## src/rtl/mult_seq_ctrl.sv

```systemverilog
// Sequencer for a 4x4-multiplier-based 8x8 multiply: four partial products, then done.
// Define MULT_SEQ_CTRL_ABORT_EN to add the abort input.
module mult_seq_ctrl #(
    parameter int unsigned DONE_PULSE = 0
) (
    input  logic       clk,
    input  logic       reset_a,
`ifdef MULT_SEQ_CTRL_ABORT_EN
    input  logic       abort,
`endif
    input  logic       start,
    output logic [1:0] input_sel,
    output logic [1:0] shift_sel,
    output logic       acc_clr,
    output logic       acc_en,
    output logic       done_flag,
    output logic       busy,
    output logic [2:0] state_out
);

    localparam logic [2:0] S_IDLE = 3'b000;
    localparam logic [2:0] S_LSB  = 3'b001;
    localparam logic [2:0] S_MID  = 3'b010;
    localparam logic [2:0] S_MSB  = 3'b011;
    localparam logic [2:0] S_DONE = 3'b100;
    localparam logic [2:0] S_ERR  = 3'b101;

    logic [2:0] state_q;
    logic [2:0] state_d;
    logic [1:0] cnt_q;
    logic [1:0] cnt_d;
    logic       run_q;
    logic       run_d;

    assign run_q = (state_q == S_LSB) || (state_q == S_MID) ||
                   (state_q == S_MSB);
    assign run_d = (state_d == S_LSB) || (state_d == S_MID) ||
                   (state_d == S_MSB);

    // Count only advances while staying inside the multiply run.
    assign cnt_d = (run_q && run_d) ? cnt_q + 2'd1 : 2'd0;

    always_ff @(posedge clk or posedge reset_a) begin
        if (reset_a) begin
            state_q <= S_IDLE;
            cnt_q   <= 2'd0;
        end else begin
            state_q <= state_d;
            cnt_q   <= cnt_d;
        end
    end

    always_comb begin
        state_d = S_IDLE;
        unique case (state_q)
            S_IDLE: state_d = start ? S_LSB : S_IDLE;
            S_LSB:  state_d = start ? S_ERR : S_MID;
            S_MID: begin
                if (start)
                    state_d = S_ERR;
                else if (cnt_q == 2'd1)
                    state_d = S_MID;
                else
                    state_d = S_MSB;
            end
            S_MSB:  state_d = start ? S_ERR : S_DONE;
            S_DONE: begin
                if (start)
                    state_d = S_LSB;
                else if (DONE_PULSE != 0)
                    state_d = S_IDLE;
                else
                    state_d = S_DONE;
            end
            S_ERR:  state_d = start ? S_ERR : S_IDLE;
            default: state_d = S_IDLE;
        endcase
`ifdef MULT_SEQ_CTRL_ABORT_EN
        if (abort)
            state_d = S_IDLE;
`endif
    end

    always_comb begin
        input_sel = 2'b00;
        shift_sel = 2'd0;
        acc_clr   = 1'b0;
        acc_en    = 1'b0;
        done_flag = 1'b0;
        busy      = 1'b0;
        state_out = state_q;
        unique case (1'b1)
            run_q: begin
                input_sel = cnt_q;
                acc_en    = 1'b1;
                busy      = 1'b1;
                acc_clr   = (state_q == S_LSB);
                unique case (cnt_q)
                    2'd0:       shift_sel = 2'd0;
                    2'd1, 2'd2: shift_sel = 2'd1;
                    default:    shift_sel = 2'd2;
                endcase
            end
            (state_q == S_DONE): done_flag = 1'b1;
            default: ;
        endcase
    end

endmodule

```

## config.mk

```make
export PLATFORM = ihp-sg13g2
export DESIGN_NAME = mult_seq_ctrl
export DESIGN_NICKNAME = d
export VERILOG_FILES = /design/src/rtl/mult_seq_ctrl.sv
export SDC_FILE = /design/constraint.sdc
export NUM_CORES = 1
export LEC_CHECK = 0
export ABC_AREA = 1
export BUFFER_PORTS_ARGS = -buffer_cell sg13g2_buf_2
export CORE_AREA = 20 20 83 86
export DETAILED_ROUTE_END_ITERATION = 10
export DIE_AREA = 0 0 103 106
export GPL_ROUTABILITY_DRIVEN = 0
export PLACE_DENSITY = 0.37
export SYNTH_ARGS = -nofsm -noshare
export SYNTH_HDL_FRONTEND = slang
export SYNTH_SLANG_ARGS = --single-unit
```

## constraint.sdc

```tcl
create_clock -name clk -period 0.8 [get_ports clk]
set_input_delay 0.04 -clock clk [delete_from_list [all_inputs] [get_ports clk]]
set_output_delay 0.04 -clock clk [all_outputs]
set_load 0.01 [all_outputs]
```

# == Word level (Yosys, flattened, before mapping) ==
# Index checks and enable logic that the tools add are counted.
# classes
n_addsub,1
eq_ne,10
n_mux,15
n_reduce_logical,8
# op_table
cell,n
case mux 3 bit (6 select lines),1
"== test 3 x 2 -> 1 bit, second input constant",4
two-way mux 3 bit,4
"== test 3 x 1 -> 1 bit, second input constant",2
"== test 3 bit, second input constant",2
two-way mux 1 bit,6
two-way mux 2 bit,3
logical OR 1 bit,4
case mux 2 bit (2 select lines),1
logical NOT 3 bit,1
"adder 2 x 1 -> 2 bit, second input constant",1
"== test 2 x 1 -> 1 bit, second input constant",1
"== test 2 bit, second input constant",1
logical NOT 2 bit,1
OR reduction 2 bit,1
logical AND 1 bit,1
# word_totals
ff_bits,5
input_bits,3
output_inout_bits,11
word_cells,36

# == Depth between registers and ports, before layout ==
# Gate-level depths: netlist (run 1).
# logic_depth
word_depth,9
depth_mapped,5
depth_no_buf,5

# == Least setup slack after synthesis (run 1) ==
# Ideal clock, no wire load.
# synth_timing
path_kind,register to output
start,"register state_q[1], in the netlist state_out[1]"
end,output busy
arrival_ns,0.587
setup_slack_ns,0.173
path_stages_with_launch,6
path_cell_list,dfrbpq_1 > inv_2 > nand2_1 > nand2_2 > inv_1 > buf_1
# synth_via
elab_chain_cells,4
# synth_rtl
item,line_no,rtl
"start, declared",28,logic [2:0] state_q;
"start signal, assigned",48,state_q <= state_d;
== test 3 x 1 -> 1 bit or == test 3 x 2 -> 1 bit (tied branches),35,assign run_q = (state_q == S_LSB) || (state_q == S_MID) ||
logical OR 1 bit,35,
logical OR 1 bit (*),35,
two-way mux 1 bit (*),-,
"end, declared",17,"output logic busy,"
# Mark *: on every way between the ends. The rest lies on a longest branch, timed or not.

# == Worst setup path in the final report (run 1) ==
# layout_timing
start,"register state_q[1], in the netlist state_out[1]"
end,output shift_sel[1]
# layout_via
elab_chain_cells,4
# layout_rtl
item,line_no,rtl
== test 3 x 1 -> 1 bit or == test 3 x 2 -> 1 bit (tied branches),35,
logical OR 1 bit,35,
logical OR 1 bit (*),35,
two-way mux 2 bit (*),92,unique case (1'b1)
"end, declared",13,"output logic [1:0] shift_sel,"
# Marks and branches as above.

==> flow_metrics.env, run 1 <==
export IMPL_die_w_um=103
export IMPL_status="finished, final reports clean"
export IMPL_diodes=0
export IMPL_swShare=0.298
export IMPL_wl_per_cell_um=20.2
export IMPL_p_per_area_nw_per_um2=1150
export IMPL_drt_wl_total_mm=1.34
export IMPL_cpPeakStageDelay_ns=0.21
export IMPL_start_kind="flip-flop"
export IMPL_hold_viol_final=0
export IMPL_first_pass_iters=2
export IMPL_power_frac_seq=0.482
export IMPL_grt_pass1_vias=312
export IMPL_crit_top_cell="nand2_2"
export IMPL_die_area_um2=10900
export IMPL_cts_path_max_buffers=2
export IMPL_max_vdd_ir_drop_v=0.00450
export IMPL_io_pins=14
export IMPL_max_clock_freq_ghz=1.33
export IMPL_ys_seq_elements=5
export IMPL_cp_data_arrival_time_ns=0.71
export IMPL_taps=0
export IMPL_cts_root_buf="buf_2"
export IMPL_grt_pass1_wl_mm=1.99
export IMPL_critical_path_max_fanout=5
export IMPL_viasPerCell=4.62
export IMPL_finalPower_mw=0.899
export IMPL_drv_slew=0
export IMPL_pwr_share_clk=0.156
export IMPL_grt_max_degree=6
export IMPL_power_switching_mw=0.268
export IMPL_start_util=0.146
export IMPL_pre_cts_ws_ns=0.115
export IMPL_synth_main_ff_cell="dfrbpq_1"
export IMPL_worst_pin_slew_ns=0.144
export IMPL_critPathSlowestCell="dfrbpq_2"
export IMPL_layout_min_cycle_time_ns=0.755
export IMPL_stdcell_area_um2=778
export IMPL_cp_buffers_inverters=2
export IMPL_yosys_warnings=1
export IMPL_yosys_top_cells_area="dfrbpq_1 (45%), inv_1 (7.9%), nand2_1 (7.9%)"
export IMPL_cp_cell_sequence="inv_4 > nand2_2 > nand2_2 > nor3_2 > buf_2"
export IMPL_vias=305
export IMPL_place_area_um2=660
export IMPL_p_int_mw=0.631
export IMPL_slew_headroom=0.943
export IMPL_syn_to_final_growth_pct=41.6
export IMPL_critical_path_top_delay_family="simple AND/OR/NAND/NOR gates"
export IMPL_layout_setup_ws_ns=0.0455
export IMPL_hold_class="input port to flip-flop"
export IMPL_clock_latency_ns=0.14
export IMPL_seq_area_frac_synth=0.446
export IMPL_htree_levels=1
export IMPL_design_core_area_um2=3770
export IMPL_syn_cell_area_um2=550
export IMPL_clk_pin_slew_ns=0.04
export IMPL_worstSetupPathType="flip-flop to primary output"
export IMPL_antenna_found_initial=0
export IMPL_drv_fanout=0
export IMPL_remaining_drc_errors=0
export IMPL_numCtsBuffers=3
export IMPL_rsz0062_at_grt="true"
export IMPL_synth_commonest_cells="inv_1 (8), nand2_1 (6), dfrbpq_1 (5)"
export IMPL_critPathCaptureType="primary output"
export IMPL_grt_usage=0.0185
export IMPL_drt_iter0_drc=17
export IMPL_synth_top_area_cell="dfrbpq_1"
export IMPL_synth_cell_types=16
export IMPL_syn_inst=41
export IMPL_ant_nets=0
export IMPL_portBuffers=13
export IMPL_synth_nets=44
export IMPL_final_nets=70
export IMPL_fin_crit_sh=0.943
export IMPL_combPwrFrac=0.362
export IMPL_leakagePower_nw=184
export IMPL_synth_top_area_share=0.446
export IMPL_drv_cap=0
export IMPL_dieHeight_um=106
export IMPL_skew_ns=0.00127
export IMPL_required_ns=0.76
export IMPL_finalSetupViolCount=0
export IMPL_drive_gt1_frac=0.470
export IMPL_dp_hpwl_mm=1.04
export IMPL_synth_most_common_cell="inv_1"
export IMPL_grt_ovfl_total=0
export IMPL_cts_tree="done"
export IMPL_tns_ns=0
export IMPL_cts_sinks=5
export IMPL_syn_avg_cell_area_um2=13.4
export IMPL_rows=16
cell families after synthesis:
kind of cell / Yosys count / synth area share
AOI/OAI and AO/OA: 1 / 0.0165
xor gates and xnor gates: 1 / 0.0264
buffers and inverters: 11 / 0.125
DFF: 5 / 0.446
and+or+nand+nor: 23 / 0.386
timing repair:
item | 4_1_cts | 5_1_grt
resized for setup | 3 | 4
hold buffers | 0 | 0
pin swaps | 1 | 4
setup endpoints to repair | 6 | 7
setup buffers | 1 | 8
final cells by class:
class | instances | area, um^2
fill | 300 | 3000
sequential | 5 | 250
multi-input combinational | 25 | 247
timing repair buffer | 22 | 183
inverter | 10 | 65.3
clock buffer | 3 | 27.2
clock inverter | 1 | 5.44
metal layers:
layer   GRT usage  vias to the layer above  wire, um
Metal1          -                      175         -
Metal5          0                        -         0
Metal3     0.0336                        0       596
Metal4          0                        0         0
Metal2     0.0414                      130       738
power groups by stage:
| stage | registers [mW] | clock network (mW) | logic [mW] |
|---|---|---|---|
| 2_1_floorplan | 0.438 | 0 | 0.159 |
| 3_3_place_gp | 0.438 | 0 | 0.271 |
| 3_5_place_dp | 0.439 | 0 | 0.268 |
| 4_1_cts | 0.433 | 0.149 | 0.284 |
| 5_1_grt | 0.437 | 0.160 | 0.365 |
| 6_report | 0.434 | 0.140 | 0.325 |
cell usage in the layout (no fill, tap or decap), drive strengths merged:
master  instances
inv            11
nand3           4
xor2            1
dfrbpq          5
nor2b           3
nor2            5
o21ai           1
nand2           9
nor3            2
buf            25
state kept, by name, indices dropped and copies added, names as in the netlist:
signal     count
cnt_q          2
state_out      3
stage by stage:
step / util / cells / hold slack (ns)
6_report: 0.206 / 66 / 0.102
5_1_grt: 0.206 / 66 / 0.110
4_1_cts: 0.188 / 58 / 0.0974
3_5_place_dp: 0.175 / 53 / 0.253
3_3_place_gp: 0.175 / 53 / 0.256
2_1_floorplan: - / 41 / 0.146
path summary, 6_finish.rpt:
path | from | endpoint | slack (ns) | depth (start not counted)
worst min register to register | state_out[1] | state_out[0] | 0.35 | 2
min in group asynchronous | reset_a | state_out[1] | 0.20 | 2
max in group asynchronous | reset_a | state_out[2] | 0.57 | 2
worst min-delay path | start | state_out[0] | 0.10 | 3
worst max-delay path | state_out[1] | shift_sel[1] | 0.05 | 5
worst max register to register | state_out[0] | cnt_q[0] | 0.06 | 6
worst reg2reg max path, stage delays in order, from the launching register on:
cell	delay [ns]
dfrbpq_2	0.19
buf_1	0.11
nor2_2	0.09
nand2_2	0.06
nand2_1	0.06
nand2_2	0.08
nor2b_2	0.05
No activity file was read; power rests on OpenSTA's default activity.
==> inputs of run 2 (changes only) <==
==> constraint.sdc (replaced) <==
create_clock -name clk -period 0.9 [get_ports clk]
set_input_delay 0.045 -clock clk [delete_from_list [all_inputs] [get_ports clk]]
set_output_delay 0.045 -clock clk [all_outputs]
set_load 0.01 [all_outputs]
==> run 2 against run 1 <==
Compared with the run above: die area stayed put; count of clock-buffer cells in the layout stayed put; cell area is 10% lower.
==> flow_metrics.env, run 2 (same netlist as run 1, synthesis figures left out) <==
export IMPL_cts_sinks=5
export IMPL_final_common_cell="buf_2"
export IMPL_worst_pin_slew_ns=0.153
export IMPL_taps=0
export IMPL_critPathCaptureType="primary output"
export IMPL_status="finished, final reports clean"
export IMPL_die_w_um=103
export IMPL_antenna_found_initial=0
export IMPL_grt_pass1_vias=310
export IMPL_first_pass_iters=4
export IMPL_layout_setup_ws_ns=0.125
export IMPL_finalSetupViolCount=0
export IMPL_grt_util_metal3=0.0332
export IMPL_clock_latency_ns=0.15
export IMPL_portBuffers=13
export IMPL_rows=16
export IMPL_tns_ns=0
export IMPL_max_vdd_ir_drop_v=0.00843
export IMPL_layout_common_cells="buf_2 (16), inv_1 (9), nand2_1 (5)"
export IMPL_syn_to_final_growth_pct=27.4
export IMPL_drv_cap=0
export IMPL_cts_root_buf="buf_2"
export IMPL_grt_usage=0.0182
export IMPL_clk_pin_slew_ns=0.03
export IMPL_pre_cts_ws_ns=0.210
export IMPL_drive_gt1_frac=0.491
export IMPL_finish_utilization=0.186
export IMPL_start_util=0.146
export IMPL_viasPerCell=4.75
export IMPL_rsz0062_at_grt="false"
export IMPL_final_nets=61
export IMPL_skew_ns=0.00630
export IMPL_holdWs_ns=0.107
export IMPL_max_clock_freq_ghz=1.29
export IMPL_largest_reg_flops=3
export IMPL_leakagePower_nw=190
export IMPL_grt_max_degree=6
export IMPL_worstSetupPathType="flip-flop to primary output"
export IMPL_drv_slew=0
export IMPL_dieHeight_um=106
export IMPL_placedCellCount=53
export IMPL_design_core_area_um2=3770
export IMPL_grt_pass1_wl_mm=1.95
export IMPL_final_cells=57
export IMPL_slew_headroom=0.939
export IMPL_htree_levels=1
export IMPL_grt_ovfl_total=0
export IMPL_cts_tree="done"
export IMPL_stdcell_area_um2=700
export IMPL_ant_nets=0
export IMPL_place_area_um2=660
export IMPL_layout_min_cycle_time_ns=0.775
export IMPL_start_kind="flip-flop"
export IMPL_hold_viol_final=0
export IMPL_use_metal2=0.0405
export IMPL_dp_hpwl_mm=1.04
export IMPL_numCtsBuffers=3
export IMPL_drt_iter0_drc=21
export IMPL_remaining_drc_errors=0
export IMPL_wl_per_cell_um=21.6
export IMPL_gr_usage_metal4=0
export IMPL_hold_class="input port to flip-flop"
export IMPL_nFillCells=297
export IMPL_drt_wl_total_mm=1.23
export IMPL_drv_fanout=0
export IMPL_finalPower_mw=0.754
export IMPL_vias=271
export IMPL_critical_path_max_fanout=5
export IMPL_required_ns=0.85
export IMPL_diodes=0
export IMPL_cts_path_max_buffers=2
export IMPL_cp_data_arrival_time_ns=0.73
export IMPL_holdBufCountCts=0
export IMPL_cts_setup_buffers=0
export IMPL_grt_busiest_layer="Metal2"
export IMPL_p_per_area_nw_per_um2=1080
export IMPL_die_area_um2=10900
export IMPL_io_pins=14
export IMPL_fin_crit_sh=0.861
## run 2: cell count changes in the layout (fill, tap and decap cells not counted), sizes merged
| cell | previous run | this run |
|---|---|---|
| buf | 25 | 16 |
## run 2: worst max-delay path, stage by stage, from the launching register on
cell      delay, ns
dfrbpq_2       0.22
inv_1          0.06
nand2_2        0.05
nand2_2        0.09
nor3_2         0.07
buf_2          0.10
## run 2: cell type report
| type | count | area (um^2) | share of cell area |
|---|---|---|---|
| timing repair buffer | 13 | 118 | 0.168 |
| inverter | 10 | 61.7 | 0.0881 |
| clock inverter | 1 | 5.44 | 0.00777 |
| clock buffer | 3 | 27.2 | 0.0389 |
| sequential | 5 | 249 | 0.355 |
| multi-input combinational | 25 | 240 | 0.342 |
## run 2: final timing paths
kind / startpoint / end / slack (ns) / cells past startpoint
setup / recovery: state_out[0] / shift_sel[1] / 0.13 / 5
hold / removal: start / state_out[0] / 0.11 / 3
setup reg to reg: state_out[2] / cnt_q[0] / 0.23 / 5
hold reg to reg: state_out[1] / state_out[0] / 0.35 / 2
max in group asynchronous: reset_a / state_out[2] / 0.66 / 2
min in group asynchronous: reset_a / state_out[1] / 0.21 / 2
## run 2: per-layer routing
| layer | routed length (um) | share of wire | vias up |
|---|---|---|---|
| Metal1 | - | - | 156 |
| Metal3 | 559 | 0.45 | 0 |
| Metal4 | 0 | 0 | 0 |
| Metal2 | 670 | 0.54 | 115 |
| Metal5 | 0 | 0 | - |
## run 2: where the power goes
group          switching, mW  total [mW]  internal (mW)
logic                  0.129       0.234          0.105
clock network         0.0611       0.130         0.0688
registers             0.0330       0.390          0.357
## run 2: what timing repair did
item,4_1_cts,5_1_grt
endpoints found under the setup margin,0,6
hold endpoints to repair,0,0
resized for setup,0,3
==> inputs of run 3 (changes only) <==
--- a/config.mk
+++ b/config.mk
@@ -8,6 +8,7 @@
 export ABC_AREA = 1
 export BUFFER_PORTS_ARGS = -buffer_cell sg13g2_buf_2
 export CORE_AREA = 20 20 83 86
+export CTS_BUF_LIST = sg13g2_buf_8
 export DETAILED_ROUTE_END_ITERATION = 10
 export DIE_AREA = 0 0 103 106
 export GPL_ROUTABILITY_DRIVEN = 0
==> run 3 against run 2 <==
Compared with the run above: fmax is 2.3% lower; critical endpoint unchanged; count of clock-buffer cells in the layout stayed put; critical path depth stayed put; via count is 1.5% higher; worst setup slack worse by 0.018 ns; wire length is 1.3% lower; combinational power hardly changed; die area stayed put; power is 26% higher; core utilization is 1.0 points higher.
==> flow_metrics.env, run 3 (same netlist as run 1, synthesis figures left out) <==
export IMPL_drt_iter0_drc=16
export IMPL_whs_path_depth=3
export IMPL_layout_common_cells="buf_2 (13), inv_1 (9), nand2_1 (6)"
export IMPL_critPathCaptureType="primary output"
export IMPL_wl_metal3_um=562
export IMPL_fin_crit_sh=0.881
export IMPL_numCtsBuffers=3
export IMPL_dp_hpwl_mm=1.04
export IMPL_final_common_cell="buf_2"
export IMPL_finalSetupViolCount=0
export IMPL_wl_metal2_um=651
export IMPL_drv_slew=0
export IMPL_p_per_area_nw_per_um2=1280
export IMPL_status="finished, final reports clean"
export IMPL_start_kind="flip-flop"
export IMPL_r2r_cells=5
export IMPL_stdcell_area_um2=738
export IMPL_clock_latency_ns=0.12
export IMPL_leakagePower_nw=189
export IMPL_max_clock_freq_ghz=1.26
export IMPL_power_frac_seq=0.411
export IMPL_die_area_um2=10900
export IMPL_required_ns=0.85
export IMPL_skew_ns=0.00115
export IMPL_drv_cap=0
export IMPL_start_util=0.146
export IMPL_hold_viol_final=0
export IMPL_grt_usage=0.0182
export IMPL_wl_per_cell_um=21.3
export IMPL_cts_setup_buffers=0
export IMPL_vias=275
export IMPL_cts_path_max_buffers=2
export IMPL_taps=0
export IMPL_rows=16
export IMPL_cp_data_arrival_time_ns=0.75
export IMPL_p_int_mw=0.707
export IMPL_cts_tree="done"
export IMPL_layout_min_cycle_time_ns=0.793
export IMPL_rsz0062_at_grt="false"
export IMPL_combPwrFrac=0.244
export IMPL_clk_pin_slew_ns=0.02
export IMPL_critical_path_max_fanout=5
export IMPL_remaining_drc_errors=0
export IMPL_drv_fanout=0
export IMPL_cts_sinks=5
export IMPL_wl_metal4_um=0
export IMPL_antenna_found_initial=0
export IMPL_first_pass_iters=3
export IMPL_dieHeight_um=106
export IMPL_drive_gt1_frac=0.456
export IMPL_ant_nets=0
export IMPL_worst_pin_slew_ns=0.152
export IMPL_slew_headroom=0.939
export IMPL_place_area_um2=660
export IMPL_io_pins=14
export IMPL_portBuffers=13
export IMPL_viasPerCell=4.82
export IMPL_design_core_area_um2=3770
export IMPL_max_vdd_ir_drop_v=0.00834
export IMPL_power_switching_mw=0.239
export IMPL_syn_to_final_growth_pct=34.3
export IMPL_swShare=0.253
export IMPL_worstSetupPathType="flip-flop to primary output"
export IMPL_htree_levels=1
export IMPL_grt_ovfl_total=0
export IMPL_tns_ns=0
export IMPL_pwr_share_clk=0.344
export IMPL_grt_pass1_vias=310
export IMPL_diodes=0
export IMPL_largest_reg_flops=3
export IMPL_grt_pass1_wl_mm=1.95
export IMPL_drt_wl_total_mm=1.21
export IMPL_cts_root_buf="buf_8"
export IMPL_die_w_um=103
export IMPL_grt_max_degree=6
export IMPL_final_nets=61
export IMPL_hold_class="input port to flip-flop"
## run 3: changes by cell type in the layout (fill, tap and decap cells not counted)
cell      change
buf_8         +3
nand2_1       +1
buf_2         -3
dfrbpq_1      +1
dfrbpq_2      -1
nand2_2       -1
## run 3: power groups by stage
stage / sequential (mW) / clock [mW] / combinational, mW
2_1_floorplan: 0.390 / 0 / 0.141
3_3_place_gp: 0.390 / 0 / 0.241
3_5_place_dp: 0.390 / 0 / 0.238
4_1_cts: 0.388 / 0.330 / 0.239
5_1_grt: 0.394 / 0.343 / 0.262
6_report: 0.389 / 0.326 / 0.231
## run 3: per-layer routing
metal / GRT usage / share of wire / vias to the layer above
Metal2: 0.0405 / 0.54 / 118
Metal4: 0 / 0 / 0
Metal3: 0.0332 / 0.46 / 0
Metal1: - / - / 157
Metal5: 0 / 0 / -
## run 3: worst max-delay path, stage by stage, from the launching register on
cell      delay [ns]
dfrbpq_1        0.22
inv_2           0.05
nand2_1         0.08
nand2_2         0.10
nor3_2          0.08
buf_2           0.10
## run 3: timing repair
| action | CTS | global route |
|---|---|---|
| endpoints found under the setup margin | 0 | 1 |
| gates resized for setup | 0 | 1 |
| hold buffers | 0 | 0 |
## run 3: worst paths after layout
kind / slack (ns) / startpoint / end
setup / recovery: 0.11 / state_out[1] / shift_sel[1]
hold / removal: 0.13 / start / state_out[0]
setup reg to reg: 0.23 / state_out[2] / cnt_q[0]
hold reg to reg: 0.36 / state_out[1] / state_out[0]
max in group asynchronous: 0.64 / reset_a / state_out[2]
min in group asynchronous: 0.24 / reset_a / state_out[1]
## run 3: through the flow
stage,std cells,hold WS (ns),power (mW),util,setup slack (ns)
2_1_floorplan,41,0.151,0.531,-,0.268
3_3_place_gp,53,0.261,0.631,0.175,0.203
3_5_place_dp,53,0.258,0.628,0.175,0.210
4_1_cts,57,0.132,0.958,0.195,0.0733
5_1_grt,57,0.156,0.999,0.196,0.0110
6_report,57,0.134,0.947,0.196,0.107
## run 3: area by class of cell
type / count / area, um^2
clock buffers: 3 / 70.8
multi-input cells: 25 / 236
flip-flops and latches: 5 / 247
fillers: 295 / 3040
inverters: 10 / 61.7
clock inverters: 1 / 5.44
repair buffers: 13 / 118
